--- src/rtl/truth_table_sweeper.sv ---
// Sweeps all eight input rows of a 3-input gate, samples its output after a settle
// time, and compares the assembled hex truth-table code against a latched expectation.
module truth_table_sweeper #(
    parameter int SETTLE_CYCLES = 2,
    parameter int CNT_W         = 4
) (
    input  logic             clk,
    input  logic             rst_n,
    input  logic             start,
    input  logic [7:0]       expected,
    input  logic             gate_out,
    output logic             in1,
    output logic             in2,
    output logic             in3,
    output logic             busy,
    output logic             done,
    output logic [7:0]       table_out,
    output logic [7:0]       mismatch_mask,
    output logic             match,
    output logic [7:0]       err_count
);

    typedef enum logic [1:0] {
        IDLE,
        ROW,
        DONE
    } state_t;

    localparam logic [CNT_W-1:0] SETTLE = CNT_W'(SETTLE_CYCLES);

    state_t           state_q, state_d;
    logic [2:0]       idx_q, idx_d;
    logic [CNT_W-1:0] cnt_q, cnt_d;
    logic [7:0]       work_q, work_d;
    logic [7:0]       exp_q, exp_d;
    logic [2:0]       in_q, in_d;
    logic             busy_q, busy_d;
    logic             done_q, done_d;
    logic [7:0]       table_q, table_d;
    logic [7:0]       mask_q, mask_d;
    logic             match_q, match_d;
    logic [7:0]       err_q, err_d;

    always_ff @(posedge clk) begin
        if (!rst_n) begin
            state_q <= IDLE;
            idx_q   <= 3'd0;
            cnt_q   <= '0;
            work_q  <= 8'h00;
            exp_q   <= 8'h00;
            in_q    <= 3'b000;
            busy_q  <= 1'b0;
            done_q  <= 1'b0;
            table_q <= 8'h00;
            mask_q  <= 8'h00;
            match_q <= 1'b0;
            err_q   <= 8'h00;
        end else begin
            state_q <= state_d;
            idx_q   <= idx_d;
            cnt_q   <= cnt_d;
            work_q  <= work_d;
            exp_q   <= exp_d;
            in_q    <= in_d;
            busy_q  <= busy_d;
            done_q  <= done_d;
            table_q <= table_d;
            mask_q  <= mask_d;
            match_q <= match_d;
            err_q   <= err_d;
        end
    end

    // Result registers load on the edge entering DONE so they are already valid while done=1.
    always_comb begin
        state_d = state_q;
        idx_d   = idx_q;
        cnt_d   = cnt_q;
        work_d  = work_q;
        exp_d   = exp_q;
        table_d = table_q;
        mask_d  = mask_q;
        match_d = match_q;
        err_d   = err_q;

        case (state_q)
            IDLE, DONE: begin
                state_d = IDLE;
                if (start) begin
                    state_d = ROW;
                    exp_d   = expected;
                    work_d  = 8'h00;
                    idx_d   = 3'd0;
                    cnt_d   = '0;
                end
            end
            ROW: begin
                if (cnt_q == SETTLE) begin
                    work_d[3'd7 - idx_q] = gate_out;
                    cnt_d = '0;
                    if (idx_q == 3'd7) begin
                        state_d = DONE;
                        table_d = work_d;
                        mask_d  = work_d ^ exp_q;
                        match_d = (work_d == exp_q);
                        if ((work_d != exp_q) && (err_q != 8'hFF)) begin
                            err_d = err_q + 8'd1;
                        end
                    end else begin
                        idx_d = idx_q + 3'd1;
                    end
                end else begin
                    cnt_d = cnt_q + {{(CNT_W-1){1'b0}}, 1'b1};
                end
            end
            default: state_d = IDLE;
        endcase

        in_d   = (state_d == ROW) ? idx_d : 3'b000;
        busy_d = (state_d == ROW);
        done_d = (state_d == DONE);
    end

    assign {in1, in2, in3} = in_q;
    assign busy            = busy_q;
    assign done            = done_q;
    assign table_out       = table_q;
    assign mismatch_mask   = mask_q;
    assign match           = match_q;
    assign err_count       = err_q;

endmodule

--- config.mk ---
export PLATFORM = asap7
export DESIGN_NAME = truth_table_sweeper
export DESIGN_NICKNAME = d
export VERILOG_FILES = /design/src/rtl/truth_table_sweeper.sv
export SDC_FILE = /design/constraint.sdc
export NUM_CORES = 1
export LEC_CHECK = 0
export BUFFER_PORTS_ARGS = -buffer_cell BUFx2_ASAP7_75t_R
export CAP_MARGIN = 20
export CORE_AREA = 1 1 10.6 10.8
export CORNER = BC
export CTS_CLUSTER_SIZE = 16
export DETAILED_ROUTE_END_ITERATION = 6
export DIE_AREA = 0 0 11.6 11.8
export GPL_ROUTABILITY_DRIVEN = 0
export PLACE_DENSITY = 0.66
export SYNTH_ARGS = -nofsm -noshare
export SYNTH_HDL_FRONTEND = slang
export SYNTH_SLANG_ARGS = --single-unit
--- constraint.sdc ---
# times in ps, capacitances in fF
create_clock -name clk -period 316 [get_ports clk]
set_input_delay 63.2 -clock clk [delete_from_list [all_inputs] [get_ports clk]]
set_output_delay 63.2 -clock clk [all_outputs]
set_load 1 [all_outputs]
# Word level (Yosys, flattened, before mapping)
# Cells that the tools add are included.
[word_totals] ff_bits=55 in_bits=12 out_inout_bits=30 elab_cells=58
[op_classes] n_addsub=4 n_lt_le_gt_ge=2 eq_ne=11 mux=17 bitwise_logic=1 n_reduce_logical=11
[ops] op="8-bit 2-to-1 mux" n=2
[ops] op="8-bit one-hot mux with 2 select lines" n=1
[ops] op="3-bit 2-to-1 mux" n=3
[ops] op="8-bit by 1-bit adder with 8-bit output, second input constant" n=1
[ops] op="8-bit bitwise mux" n=1
[ops] op="8-bit equality test" n=1
[ops] op="4-bit 2-to-1 mux" n=2
[ops] op="8-bit inequality test" n=1
[ops] op="8-bit inequality test, second input constant" n=1
[ops] op="4-bit one-hot mux with 2 select lines" n=1
[ops] op="8-bit XOR" n=1
[ops] op="3-bit one-hot mux with 2 select lines" n=1
[ops] op="2-bit AND reduction" n=3
[ops] op="3-bit AND reduction" n=2
[ops] op="4-bit by 1-bit adder with 4-bit output, second input constant" n=1
[ops] op="2-bit by 1-bit equality test with 1-bit output, second input constant" n=2
[ops] op="2-bit equality test, second input constant" n=2
[ops] op="4-bit by 2-bit equality test with 1-bit output, second input constant" n=1
[ops] op="3-bit by 4-bit less-than comparator with 1-bit output, second input constant" n=1
[ops] op="2-bit 2-to-1 mux" n=2
[ops] op="2-bit inequality test, second input constant" n=2
[ops] op="2-bit one-hot mux with 2 select lines" n=1
[ops] op="4-bit AND reduction" n=1
[ops] op="3-bit by 1-bit adder with 3-bit output, second input constant" n=1
[ops] op="9 further kinds" n=11

# Longest topological paths before layout
# Gate-level depths: netlist of the first run.
[depth] word_depth=9 depth_mapped=10 ltp_nobuf=7

# Worst setup path before layout of the first run
# OpenSTA, ideal clock, no wires.
[synth_timing] path_kind="input-to-reg" start="input port gate_out" end="register err_q[6], in the netlist err_count[6]" setup_time_ps=15.2 arrival_ps=242.3 required_time_ps=300.8 slack_ps=58.5 stages=8 path_buffers=2 cell_sequence="BUFx2 > OR4x1 > OA211x2 > OR5x1 > OA211x2 > BUFx6f > NAND3x1 > AND3x2"
[synth_via] elab_chain_cells=4
[synth_rtl] element="start, declared" line_no="11" source="input logic gate_out,"
[synth_rtl] element="8-bit bitwise mux" line_no="99" source="work_d[3'd7 - idx_q] = gate_out;"
[synth_rtl] element="8-bit inequality test" line_no="106" source="if ((work_d != exp_q) && (err_q != 8'hFF)) begin"
[synth_rtl] element="1-bit logical AND" line_no="106"
[synth_rtl] element="4-bit AND reduction (no line)"
[synth_rtl] element="end signal, assigned" line_no="70" source="err_q <= err_d;"
[synth_rtl] element="end, declared" line_no="42" source="logic [7:0] err_q, err_d;"
# No other way between the ends.
# A chain may end at the register's enable or synchronous reset.

# Final worst setup path of the first run
[layout_timing] start="register idx_q[0]" end="register err_q[6], in the netlist err_count[6]"
[layout_via] elab_chain_cells=9 word_cells_on_any_way=11 cone_classes="1 x add/sub; 2 x order compare; 2 x eq/ne; 3 x mux; 3 x reduce/logical"
[layout_rtl] element="start, declared" line_no="32" source="logic [2:0] idx_q, idx_d;"
[layout_rtl] element="start signal, assigned" line_no="60" source="idx_q <= idx_d;"
[layout_rtl] element="3-bit subtractor" line_no="99"
[layout_rtl] element="3-bit by 4-bit less-than comparator with 1-bit output (not written as such) or 3-bit by 1-bit >= comparator with 1-bit output (tied branches)" line_no="99"
[layout_rtl] element="1-bit logical AND (not written as such)" line_no="99"
[layout_rtl] element="1-bit 2-to-1 mux (not written as such)" line_no="99"
[layout_rtl] element="1-bit demux with 3-bit select" line_no="99"
[layout_rtl] element="8-bit bitwise mux" line_no="99"
[layout_rtl] element="8-bit inequality test" line_no="106"
[layout_rtl] element="1-bit logical AND" line_no="106"
[layout_rtl] element="4-bit AND reduction (no line) (*)"
# Mark *: on every way between the ends. The rest lies on a longest branch, timed or not.

==> flow_summary.json, run 1 <==
{
  "routedWlPerCell_um": 1.70,
  "report.power.total_uw": 455,
  "final-setup-viol-count": 0,
  "die-area_um2": 137,
  "grt_pass1_vias": 2720,
  "leading_cell_type_in_the_layout_fill_and_taps_excluded": "DFFHQNx1_ASAP7_75t_R",
  "cts_made_buffers": 5,
  "hpwlAfterDp_um": 542,
  "timing.clock.skew_ps": 4.20,
  "part_of_the_total_power_dissipated_in_the_clock_network": 0.329,
  "cp.required_ps": 350,
  "fill_cells": 516,
  "mostFrequentLayoutCells": "DFFHQNx1_ASAP7_75t_R, INVx1_ASAP7_75t_R, BUFx2_ASAP7_75t_R",
  "routed_wl_um": 741,
  "end_kind": "flop",
  "drtPass1Iterations": 2,
  "part_of_the_total_power_dissipated_in_sequential_elements": 0.576,
  "crit_path_top_delay_cell": "OR5x1_ASAP7_75t_R",
  "grt_overflow_total": 0,
  "post-cts-setup-buffer-count": 0,
  "sw_frac_of_total": 0.240,
  "count_of_mapped_cells_out_of_synthesis": 328,
  "ys_seq_area_frac": 0.383,
  "max_cap_violations": 0,
  "clock_sinks": 53,
  "num-nets-final": 374,
  "multiInputGateArea_um2": 20.6,
  "antennaDiodeCount": 0,
  "htree_num_levels": 2,
  "clock_latency_ps": 42,
  "post_placement_cell_area_um2": 44.0,
  "start_util": 0.434,
  "post_synth_main_area_contributors": "DFFHQNx1_ASAP7_75t_R, OA211x2_ASAP7_75t_R, NAND2x1_ASAP7_75t_R",
  "drt_iter0_markers": 78,
  "synth_seq_cells": 53,
  "final_min_period_over_clock_period": 0.904,
  "synth_warnings": 1,
  "cpPeakStageDelay_ps": 41,
  "cts_tree": "done",
  "p_leak_uw": 0.0302,
  "antenna_violating_nets_post_route": 0,
  "m3WireLength_um": 354,
  "worstHoldStart": "expected[7]",
  "worst_slew_margin_rel": 0.625,
  "timing.fmax_ghz": 3.50,
  "crit_type": "flop to flop",
  "die_x_um": 11.6,
  "holdCritPathClass": "input pin to flop",
  "vias": 2883,
  "grt_first_pass_wirelength_mm": 1.20,
  "clk_slew_on_worst_s_h_paths_ps": 35,
  "vias_per_cell": 6.63,
  "worst-r2r-cell-count": 8,
  "syn-cell-area_um2": 40.3,
  "instances_no_fill": 435,
  "synth_area_leader": "DFFHQNx1_ASAP7_75t_R",
  "outcome": "finished, final reports clean",
  "fp-row-count": 36,
  "place_inst": 427,
  "top_level_ports": 42,
  "power_switching_uw": 109,
  "grt_max_degree": 52,
  "grt_util_all_layers": 0.0660,
  "clock_path_buffers": 2,
  "clock-root-buffer": "BUFx2_ASAP7_75t_R",
  "die_height_um": 11.8,
  "finalInstanceArea_um2": 44.9,
  "min_path_cells": 2,
  "timing.final.hold_violations": 0,
  "setup.worst_path.start_class": "flop",
  "cell_internal_power_dissipation_uw": 345,
  "placement.setup.worst_slack_ps": 29.8,
  "port_buffers": 41,
  "synthesized_net_count": 340,
  "yosysUniqueCellTypes": 31,
  "worst_hold_path.endpoint": "exp_q[7]$_SDFFE_PN0P_",
  "m2Wirelength_um": 313,
  "worst_path_dominant_cell_family": "simple AND/OR/NAND/NOR gates",
  "cell_by_cell_trace_of_the_critical_path": "BUFx3, NOR2x1, AND4x1, OR4x1, OR5x1, OA211x2, NAND3x1, AND3x2",
  "worst_r2r_endpoint": "err_count[6]$_SDFFE_PN0P_",
  "period_needed_ps": 286,
  "layout-area-overhead-vs-synth_pct": 11.4,
  "final_max_slew_viol_count": 0,
  "seqCellArea_um2": 15.5,
  "drive_gt1_frac": 0.391,
  "reg2reg_setup_slack_ps": 30,
  "coreArea_um2": 92.9,
  "m4_length_um": 55,
  "critical_path_peak_fanout": 26,
  "rr_startpoint": "idx_q[0]$_SDFF_PN0_",
  "yosysTopAreaCellShare": 0.383,
  "worstMarginPinSlew_ps": 120,
  "pd_cells_nw_per_um2": 10100,
  "avgSynthCellArea_um2": 0.123,
  "holdBufCountCts": 0,
  "worstPathArrival_ps": 320,
  "worst_supply_voltage_drop_on_vdd_mv": 3.11,
  "crit_buf_inv": 1,
  "unrepaired_setup_endpoints_after_global_routing": "false",
  "timing.final.ws_setup_ps": 30.3,
  "cts.repair.resized": 0,
  "drc": 0,
  "fin_setup_tns_ps": 0,
  "pwr-share-comb": 0.095
}
sequential cells by signal, summed over array words and instances, names as in the netlist:
signal         flops
table_out          8
cnt_q              4
in_q               3
exp_q              8
idx_q              3
busy               1
match              1
mismatch_mask      8
err_count          8
work_q             8
state_q            1
power groups by stage:
stage | sequential, uW | clock, uW | combinational, uW
finish | 262 | 150 | 43.4
global route | 262 | 157 | 45.7
global placement | 271 | 0 | 42.9
CTS | 262 | 151 | 43.5
detailed placement | 271 | 0 | 43.4
floorplan | 271 | 0 | 36.5
how the worst max path moves through the flow:
stage	startpoint	endpoint	slack, ps	cells after the start
after detailed placement	gate_out	err_count[6]$_SDFFE_PN0P_	30	8
after CTS	idx_q[0]$_SDFF_PN0_	err_count[6]$_SDFFE_PN0P_	38	8
final	idx_q[0]$_SDFF_PN0_	err_count[6]$_SDFFE_PN0P_	30	8
after floorplan	gate_out	err_count[6]$_SDFFE_PN0P_	59	8
after global routing	idx_q[0]$_SDFF_PN0_	err_count[6]$_SDFFE_PN0P_	25	8
after global placement	gate_out	err_count[6]$_SDFFE_PN0P_	34	8
layout make-up:
cell class	instances	area share
Clock buffer	8	0.0201
Inverter	52	0.0506
Multi-Input combinational cell	202	0.458
Sequential cell	53	0.344
Tap cell	72	0.0467
Timing Repair Buffer	48	0.0801
synth_stat cells (all sizes together):
cell type and n:
DFFHQN 53, INV 52, OA211 39, NAND2 28
BUF 21, AND2 17, AO21 17, OR2 14
AND4 13, AND3 12, OR4 11, NOR2 10
OA21 10, OR3 6, AND5 5, XNOR2 4
AOI21 3, OAI22 3, OR5 3, NAND3 2
NOR3 2, AO32 1, OAI21 1, XOR2 1
routing by layer:
metal | track usage | part of all wire | vias to the layer above
M1 | - | - | 1188
M2 | 0.155 | 0.42 | 1538
M3 | 0.132 | 0.48 | 130
M4 | 0.0204 | 0.074 | 27
M5 | 0.0141 | 0.024 | 0
M6 | 0 | 0 | 0
M7 | 0 | 0 | -
metrics by stage:
step	util	hold slack, ps
finish	0.484	37.1
global route	0.484	35.9
CTS	0.484	36.9
detailed placement	0.474	48.5
global placement	0.474	48.0
floorplan	-	48.6
cells by family after synthesis:
logic type | synth area share
XOR/XNOR | 0.0202
flip-flops | 0.383
AND/OR/NAND/NOR | 0.290
buffers and inverters | 0.106
AO/OA/AOI/OAI | 0.200
worst reg2reg max path: stages (launching register included):
cell                  delay, ps
DFFHQNx1_ASAP7_75t_R         40
BUFx3_ASAP7_75t_R            31
NOR2x1_ASAP7_75t_R           38
AND4x1_ASAP7_75t_R           20
OR4x1_ASAP7_75t_R            29
OR5x1_ASAP7_75t_R            41
OA211x2_ASAP7_75t_R          38
NAND3x1_ASAP7_75t_R          19
AND3x2_ASAP7_75t_R           22
(Power assumes the default switching activity.)
==> run 2, diff against run 1 <==
--- a/config.mk
+++ b/config.mk
@@ -14,6 +14,7 @@
 export DIE_AREA = 0 0 11.6 11.8
 export GPL_ROUTABILITY_DRIVEN = 0
 export PLACE_DENSITY = 0.66
+export REMOVE_ABC_BUFFERS = 1
 export SYNTH_ARGS = -nofsm -noshare
 export SYNTH_HDL_FRONTEND = slang
 export SYNTH_SLANG_ARGS = --single-unit
==> flow_summary.json, run 2 (synthesized netlist as in run 1, its figures left out) <==
{
  "report.power.total_uw": 456,
  "outcome": "finished, final reports clean",
  "worstMarginPinSlew_ps": 125,
  "drtPass1Iterations": 4,
  "worst_r2r_endpoint": "err_count[6]$_SDFFE_PN0P_",
  "final_min_period_over_clock_period": 0.879,
  "die_x_um": 11.6,
  "reg2reg_setup_slack_ps": 38,
  "leading_cell_type_in_the_layout_fill_and_taps_excluded": "DFFHQNx1_ASAP7_75t_R",
  "critical_path.endpoint": "err_count[6]$_SDFFE_PN0P_",
  "final-setup-viol-count": 0,
  "setup.worst_path.start_class": "flop",
  "max_cap_violations": 0,
  "drive_gt1_frac": 0.391,
  "timing.clock.skew_ps": 4.19,
  "timing.fmax_ghz": 3.60,
  "clk_slew_on_worst_s_h_paths_ps": 35,
  "worstPathArrival_ps": 312,
  "critical_path_peak_fanout": 26,
  "clock_sinks": 53,
  "worst-r2r-cell-count": 8,
  "die_height_um": 11.8,
  "cts_made_buffers": 5,
  "routed_wl_um": 708,
  "fp-row-count": 36,
  "vias_per_cell": 6.56,
  "antenna_violating_nets_post_route": 0,
  "post-cts-setup-buffer-count": 0,
  "crit_type": "flop to flop",
  "layout-area-overhead-vs-synth_pct": 11.5,
  "grt_first_pass_wirelength_mm": 1.19,
  "grt_util_all_layers": 0.0647,
  "clock-root-buffer": "BUFx2_ASAP7_75t_R",
  "end_kind": "flop",
  "start_util": 0.434,
  "antennaDiodeCount": 0,
  "cts.repair.resized": 0,
  "die-area_um2": 137,
  "htree_num_levels": 2,
  "vias": 2853,
  "mostFrequentLayoutCells": "DFFHQNx1_ASAP7_75t_R, INVx1_ASAP7_75t_R, BUFx2_ASAP7_75t_R",
  "worst_slew_margin_rel": 0.609,
  "crit_start": "idx_q[0]$_SDFF_PN0_",
  "holdBufCountCts": 0,
  "coreArea_um2": 92.9,
  "top_level_ports": 42,
  "pd_cells_nw_per_um2": 10100,
  "routedWlPerCell_um": 1.63,
  "num-nets-final": 374,
  "cts_tree": "done",
  "grt_pass1_vias": 2708,
  "p_leak_uw": 0.0303,
  "final_max_slew_viol_count": 0,
  "period_needed_ps": 278,
  "fin_setup_tns_ps": 0,
  "grt_max_degree": 52,
  "port_buffers": 41,
  "holdCritPathClass": "input pin to flop",
  "clock_latency_ps": 43,
  "grt_overflow_total": 0,
  "unrepaired_setup_endpoints_after_global_routing": "false",
  "hpwlAfterDp_um": 516,
  "clock_path_buffers": 2,
  "cp.required_ps": 350,
  "drc": 0,
  "rr_startpoint": "idx_q[0]$_SDFF_PN0_",
  "worst_supply_voltage_drop_on_vdd_mv": 2.56,
  "timing.final.hold_violations": 0,
  "drt_iter0_markers": 59
}
==> run 2: worst min path at each step <==
stage / start / end / slack [ps] / cells after the start
after floorplan: err_count[7]$_SDFFE_PN0P_ / err_count[7]$_SDFFE_PN0P_ / 49 / 2
after global placement: err_count[7]$_SDFFE_PN0P_ / err_count[7]$_SDFFE_PN0P_ / 48 / 2
after detailed placement: err_count[7]$_SDFFE_PN0P_ / err_count[7]$_SDFFE_PN0P_ / 49 / 2
after CTS: expected[1] / exp_q[1]$_SDFFE_PN0P_ / 36 / 2
after global routing: expected[1] / exp_q[1]$_SDFFE_PN0P_ / 34 / 2
final: expected[7] / exp_q[7]$_SDFFE_PN0P_ / 37 / 2
==> run 2: per-stage QoR <==
stage / instance area, um2 / utilization / instances / setup WS (ps) / hold slack (ps)
2_1_floorplan: 38.3 / - / 307 / 12.6 / 48.6
3_3_place_gp: 44.0 / 0.474 / 427 / 30.9 / 48.1
3_5_place_dp: 44.0 / 0.474 / 427 / 26.1 / 48.7
4_1_cts: 45.0 / 0.484 / 435 / 37.2 / 36.4
5_1_grt: 45.0 / 0.484 / 435 / 28.1 / 34.1
6_report: 45.0 / 0.484 / 435 / 38.4 / 36.8
==> run 2: area by class of cell <==
| class | count | area [um2] |
|---|---|---|
| Fill cell | 543 | 47.9 |
| Multi-Input combinational cell | 202 | 20.6 |
| Sequential cell | 53 | 15.5 |
| Timing Repair Buffer | 48 | 3.60 |
| Inverter | 52 | 2.27 |
| Tap cell | 72 | 2.10 |
| Clock buffer | 8 | 0.948 |
==> run 2: per-layer routing <==
| layer | GRT usage | vias up | wire length [um] |
|---|---|---|---|
| M7 | 0 | - | 0 |
| M6 | 0 | 0 | 0 |
| M5 | 0.0236 | 0 | 27 |
| M4 | 0.0180 | 31 | 48 |
| M3 | 0.123 | 139 | 333 |
| M2 | 0.152 | 1494 | 298 |
| M1 | - | 1189 | - |
==> run 2: power breakdown <==
group,internal (uW),switching (uW),total (uW)
sequential,257,4.79,262
combinational,19.8,23.0,42.9
clock,71.8,79.4,151
==> run 2: critical path, cell delays in order, from the launching register on <==
cell and delay, ps:
DFFHQNx1_ASAP7_75t_R 41, BUFx3_ASAP7_75t_R 33, NOR2x1_ASAP7_75t_R 28, AND4x1_ASAP7_75t_R 20, OR4x1_ASAP7_75t_R 29, OR5x1_ASAP7_75t_R 40
OA211x2_ASAP7_75t_R 36, NAND3x1_ASAP7_75t_R 18, AND3x2_ASAP7_75t_R 21
==> run 3, diff against run 2 <==
--- a/config.mk
+++ b/config.mk
@@ -5,15 +5,15 @@
 export SDC_FILE = /design/constraint.sdc
 export NUM_CORES = 1
 export LEC_CHECK = 0
+export ABC_AREA = 1
 export BUFFER_PORTS_ARGS = -buffer_cell BUFx2_ASAP7_75t_R
 export CAP_MARGIN = 20
-export CORE_AREA = 1 1 10.6 10.8
+export CORE_AREA = 1 1 11.4 11.6
 export CORNER = BC
 export CTS_CLUSTER_SIZE = 16
 export DETAILED_ROUTE_END_ITERATION = 6
-export DIE_AREA = 0 0 11.6 11.8
+export DIE_AREA = 0 0 12.4 12.6
 export GPL_ROUTABILITY_DRIVEN = 0
-export PLACE_DENSITY = 0.66
 export REMOVE_ABC_BUFFERS = 1
 export SYNTH_ARGS = -nofsm -noshare
 export SYNTH_HDL_FRONTEND = slang
==> constraint.sdc (replaced) <==
# times in ps, capacitances in fF
create_clock -name clk -period 320 [get_ports clk]
set_input_delay 64 -clock clk [delete_from_list [all_inputs] [get_ports clk]]
set_output_delay 64 -clock clk [all_outputs]
set_load 1 [all_outputs]
==> flow_summary.json, run 3 <==
{
  "outcome": "finished, final reports clean",
  "synth_seq_cells": 53,
  "grt_pass1_vias": 3124,
  "routed_wl_um": 891,
  "mostFrequentLayoutCells": "INVx1_ASAP7_75t_R, DFFHQNx1_ASAP7_75t_R, OA21x2_ASAP7_75t_R",
  "num-nets-final": 445,
  "die-area_um2": 156,
  "drive_gt1_frac": 0.329,
  "count_of_mapped_cells_out_of_synthesis": 394,
  "holdCritPathClass": "input pin to flop",
  "setup.worst_path.start_class": "flop",
  "synth_area_leader": "DFFHQNx1_ASAP7_75t_R",
  "fill_cells": 584,
  "leading_cell_type_in_the_layout_fill_and_taps_excluded": "INVx1_ASAP7_75t_R",
  "pwr-share-comb": 0.130,
  "fp-row-count": 38,
  "grt_max_degree": 24,
  "max_cap_violations": 0,
  "timing.fmax_ghz": 3.82,
  "layout-area-overhead-vs-synth_pct": 11.0,
  "critical_path.endpoint": "err_count[6]$_SDFFE_PN0P_",
  "cts_tree": "done",
  "netlist_top_cells_count": "INVx1_ASAP7_75t_R, DFFHQNx1_ASAP7_75t_R, OA21x2_ASAP7_75t_R",
  "worst-r2r-cell-count": 11,
  "period_needed_ps": 262,
  "cell_internal_power_dissipation_uw": 334,
  "m4_length_um": 53,
  "synth_warnings": 1,
  "worstPathArrival_ps": 294,
  "clk_slew_on_worst_s_h_paths_ps": 34,
  "unrepaired_setup_endpoints_after_global_routing": "false",
  "die_x_um": 12.4,
  "critical_path_peak_fanout": 8,
  "end_kind": "flop",
  "worst_path_dominant_cell_family": "simple AND/OR/NAND/NOR gates",
  "clock_latency_ps": 45,
  "crit_path_top_delay_cell": "DFFHQNx1_ASAP7_75t_R",
  "m3WireLength_um": 430,
  "cp_num_cells": 11,
  "start_util": 0.441,
  "vias": 3171,
  "ys_seq_area_frac": 0.329,
  "rr_startpoint": "idx_q[1]$_SDFF_PN0_",
  "worst_r2r_endpoint": "err_count[6]$_SDFFE_PN0P_",
  "clock_sinks": 53,
  "grt_overflow_total": 0,
  "clock_path_buffers": 2,
  "cpPeakStageDelay_ps": 70,
  "antenna_violating_nets_post_route": 0,
  "final_max_slew_viol_count": 0,
  "yosysTopAreaCellShare": 0.329,
  "post-cts-setup-buffer-count": 0,
  "grt_first_pass_wirelength_mm": 1.47,
  "cell_by_cell_trace_of_the_critical_path": "NOR2x2, BUFx3, NAND2x2, NAND2x1, AOI21x1, NOR2x1, NAND2x1, NOR2x1, AOI21x1, NAND2x1, AOI21x1",
  "avgSynthCellArea_um2": 0.119,
  "holdBufCountCts": 0,
  "post_synth_main_area_contributors": "DFFHQNx1_ASAP7_75t_R, OA21x2_ASAP7_75t_R, NOR2x1_ASAP7_75t_R",
  "fin_setup_tns_ps": 0,
  "finalInstanceArea_um2": 52.1,
  "sw_frac_of_total": 0.272,
  "final-setup-viol-count": 0,
  "min_path_cells": 2,
  "post_placement_cell_area_um2": 51.2,
  "port_buffers": 41,
  "part_of_the_total_power_dissipated_in_the_clock_network": 0.304,
  "crit_start": "idx_q[1]$_SDFF_PN0_",
  "crit_type": "flop to flop",
  "die_height_um": 12.6,
  "antennaDiodeCount": 0,
  "worstMarginPinSlew_ps": 78.7,
  "vias_per_cell": 6.22,
  "m2Wirelength_um": 378,
  "cts.repair.resized": 0,
  "coreArea_um2": 106,
  "syn-cell-area_um2": 46.9,
  "crit_buf_inv": 1,
  "top_level_ports": 42,
  "cts_made_buffers": 5,
  "reg2reg_setup_slack_ps": 58,
  "drc": 0,
  "final_min_period_over_clock_period": 0.819,
  "power_switching_uw": 125,
  "timing.final.hold_violations": 0,
  "htree_num_levels": 2,
  "worst_supply_voltage_drop_on_vdd_mv": 3.91,
  "yosys_most_used_dff": "DFFHQNx1_ASAP7_75t_R",
  "pd_cells_nw_per_um2": 8810,
  "async_flop_share": 0,
  "hpwlAfterDp_um": 678,
  "yosys.cell_count.top_type": "INVx1_ASAP7_75t_R",
  "p_leak_uw": 0.0344,
  "drt_iter0_markers": 41,
  "timing.clock.skew_ps": 4.26,
  "grt_util_all_layers": 0.0732,
  "part_of_the_total_power_dissipated_in_sequential_elements": 0.566,
  "yosysUniqueCellTypes": 26,
  "clock-root-buffer": "BUFx2_ASAP7_75t_R",
  "drtPass1Iterations": 4,
  "routedWlPerCell_um": 1.75,
  "worst_slew_margin_rel": 0.754,
  "cp.required_ps": 352
}
==> run 3: per-layer routing <==
| layer | GRT usage | share of wire | vias to the layer above |
|---|---|---|---|
| M7 | 0 | 0 | - |
| M6 | 0 | 0 | 0 |
| M5 | 0.0215 | 0.033 | 0 |
| M4 | 0.0269 | 0.059 | 37 |
| M3 | 0.141 | 0.48 | 118 |
| M2 | 0.169 | 0.42 | 1678 |
| M1 | - | - | 1338 |
==> run 3: kinds of logic after synthesis <==
logic type,Yosys count,synth area share
flip-flops,53,0.329
AND/OR/NAND/NOR,132,0.275
AO/OA/AOI/OAI,125,0.287
XOR/XNOR,5,0.0171
buffers and inverters,79,0.0911
==> run 3: worst min-delay path by stage <==
stage                                      endpoint  slack, ps                 startpoint
after floorplan           err_count[7]$_SDFFE_PN0P_         40  err_count[7]$_SDFFE_PN0P_
after global placement    err_count[7]$_SDFFE_PN0P_         41  err_count[7]$_SDFFE_PN0P_
after detailed placement  err_count[7]$_SDFFE_PN0P_         42  err_count[7]$_SDFFE_PN0P_
after CTS                     exp_q[0]$_SDFFE_PN0P_         29                expected[0]
after global routing          exp_q[0]$_SDFFE_PN0P_         26                expected[0]
final                         exp_q[5]$_SDFFE_PN0P_         31                expected[5]
==> run 3: power by group through the flow <==
stage | clock (uW) | sequential, uW | combinational (uW)
6_report | 140 | 260 | 59.5
5_1_grt | 151 | 260 | 63.2
4_1_cts | 143 | 260 | 60.2
3_5_place_dp | 0 | 269 | 60.0
3_3_place_gp | 0 | 269 | 59.9
2_1_floorplan | 0 | 269 | 45.7
==> run 3: final cells by class <==
class	count	area, um2	share of cell area
multi-input cells	262	27.2	0.522
flip-flops and latches	53	15.5	0.297
repair buffers	47	3.51	0.0675
inverters	64	2.86	0.0549
well taps	76	2.22	0.0426
clock buffers	8	0.831	0.0160
==> run 3: metrics by stage <==
stage	setup WS [ps]	hold slack, ps	std cells	total power (uW)	util
2_1_floorplan	20.6	40.1	379	315	-
4_1_cts	59.3	29.0	510	463	0.489
5_1_grt	46.1	25.8	510	475	0.489
3_5_place_dp	55.0	41.7	502	329	0.482
3_3_place_gp	58.1	41.3	502	329	0.482
6_report	57.9	31.0	510	459	0.489
==> run 3: worst reg2reg max path: stages (launching register included) <==
cell	delay (ps)
DFFHQNx1_ASAP7_75t_R	70
NOR2x2_ASAP7_75t_R	18
BUFx3_ASAP7_75t_R	24
NAND2x2_ASAP7_75t_R	17
NAND2x1_ASAP7_75t_R	16
AOI21x1_ASAP7_75t_R	12
NOR2x1_ASAP7_75t_R	9
NAND2x1_ASAP7_75t_R	12
NOR2x1_ASAP7_75t_R	12
AOI21x1_ASAP7_75t_R	33
NAND2x1_ASAP7_75t_R	15
AOI21x1_ASAP7_75t_R	9
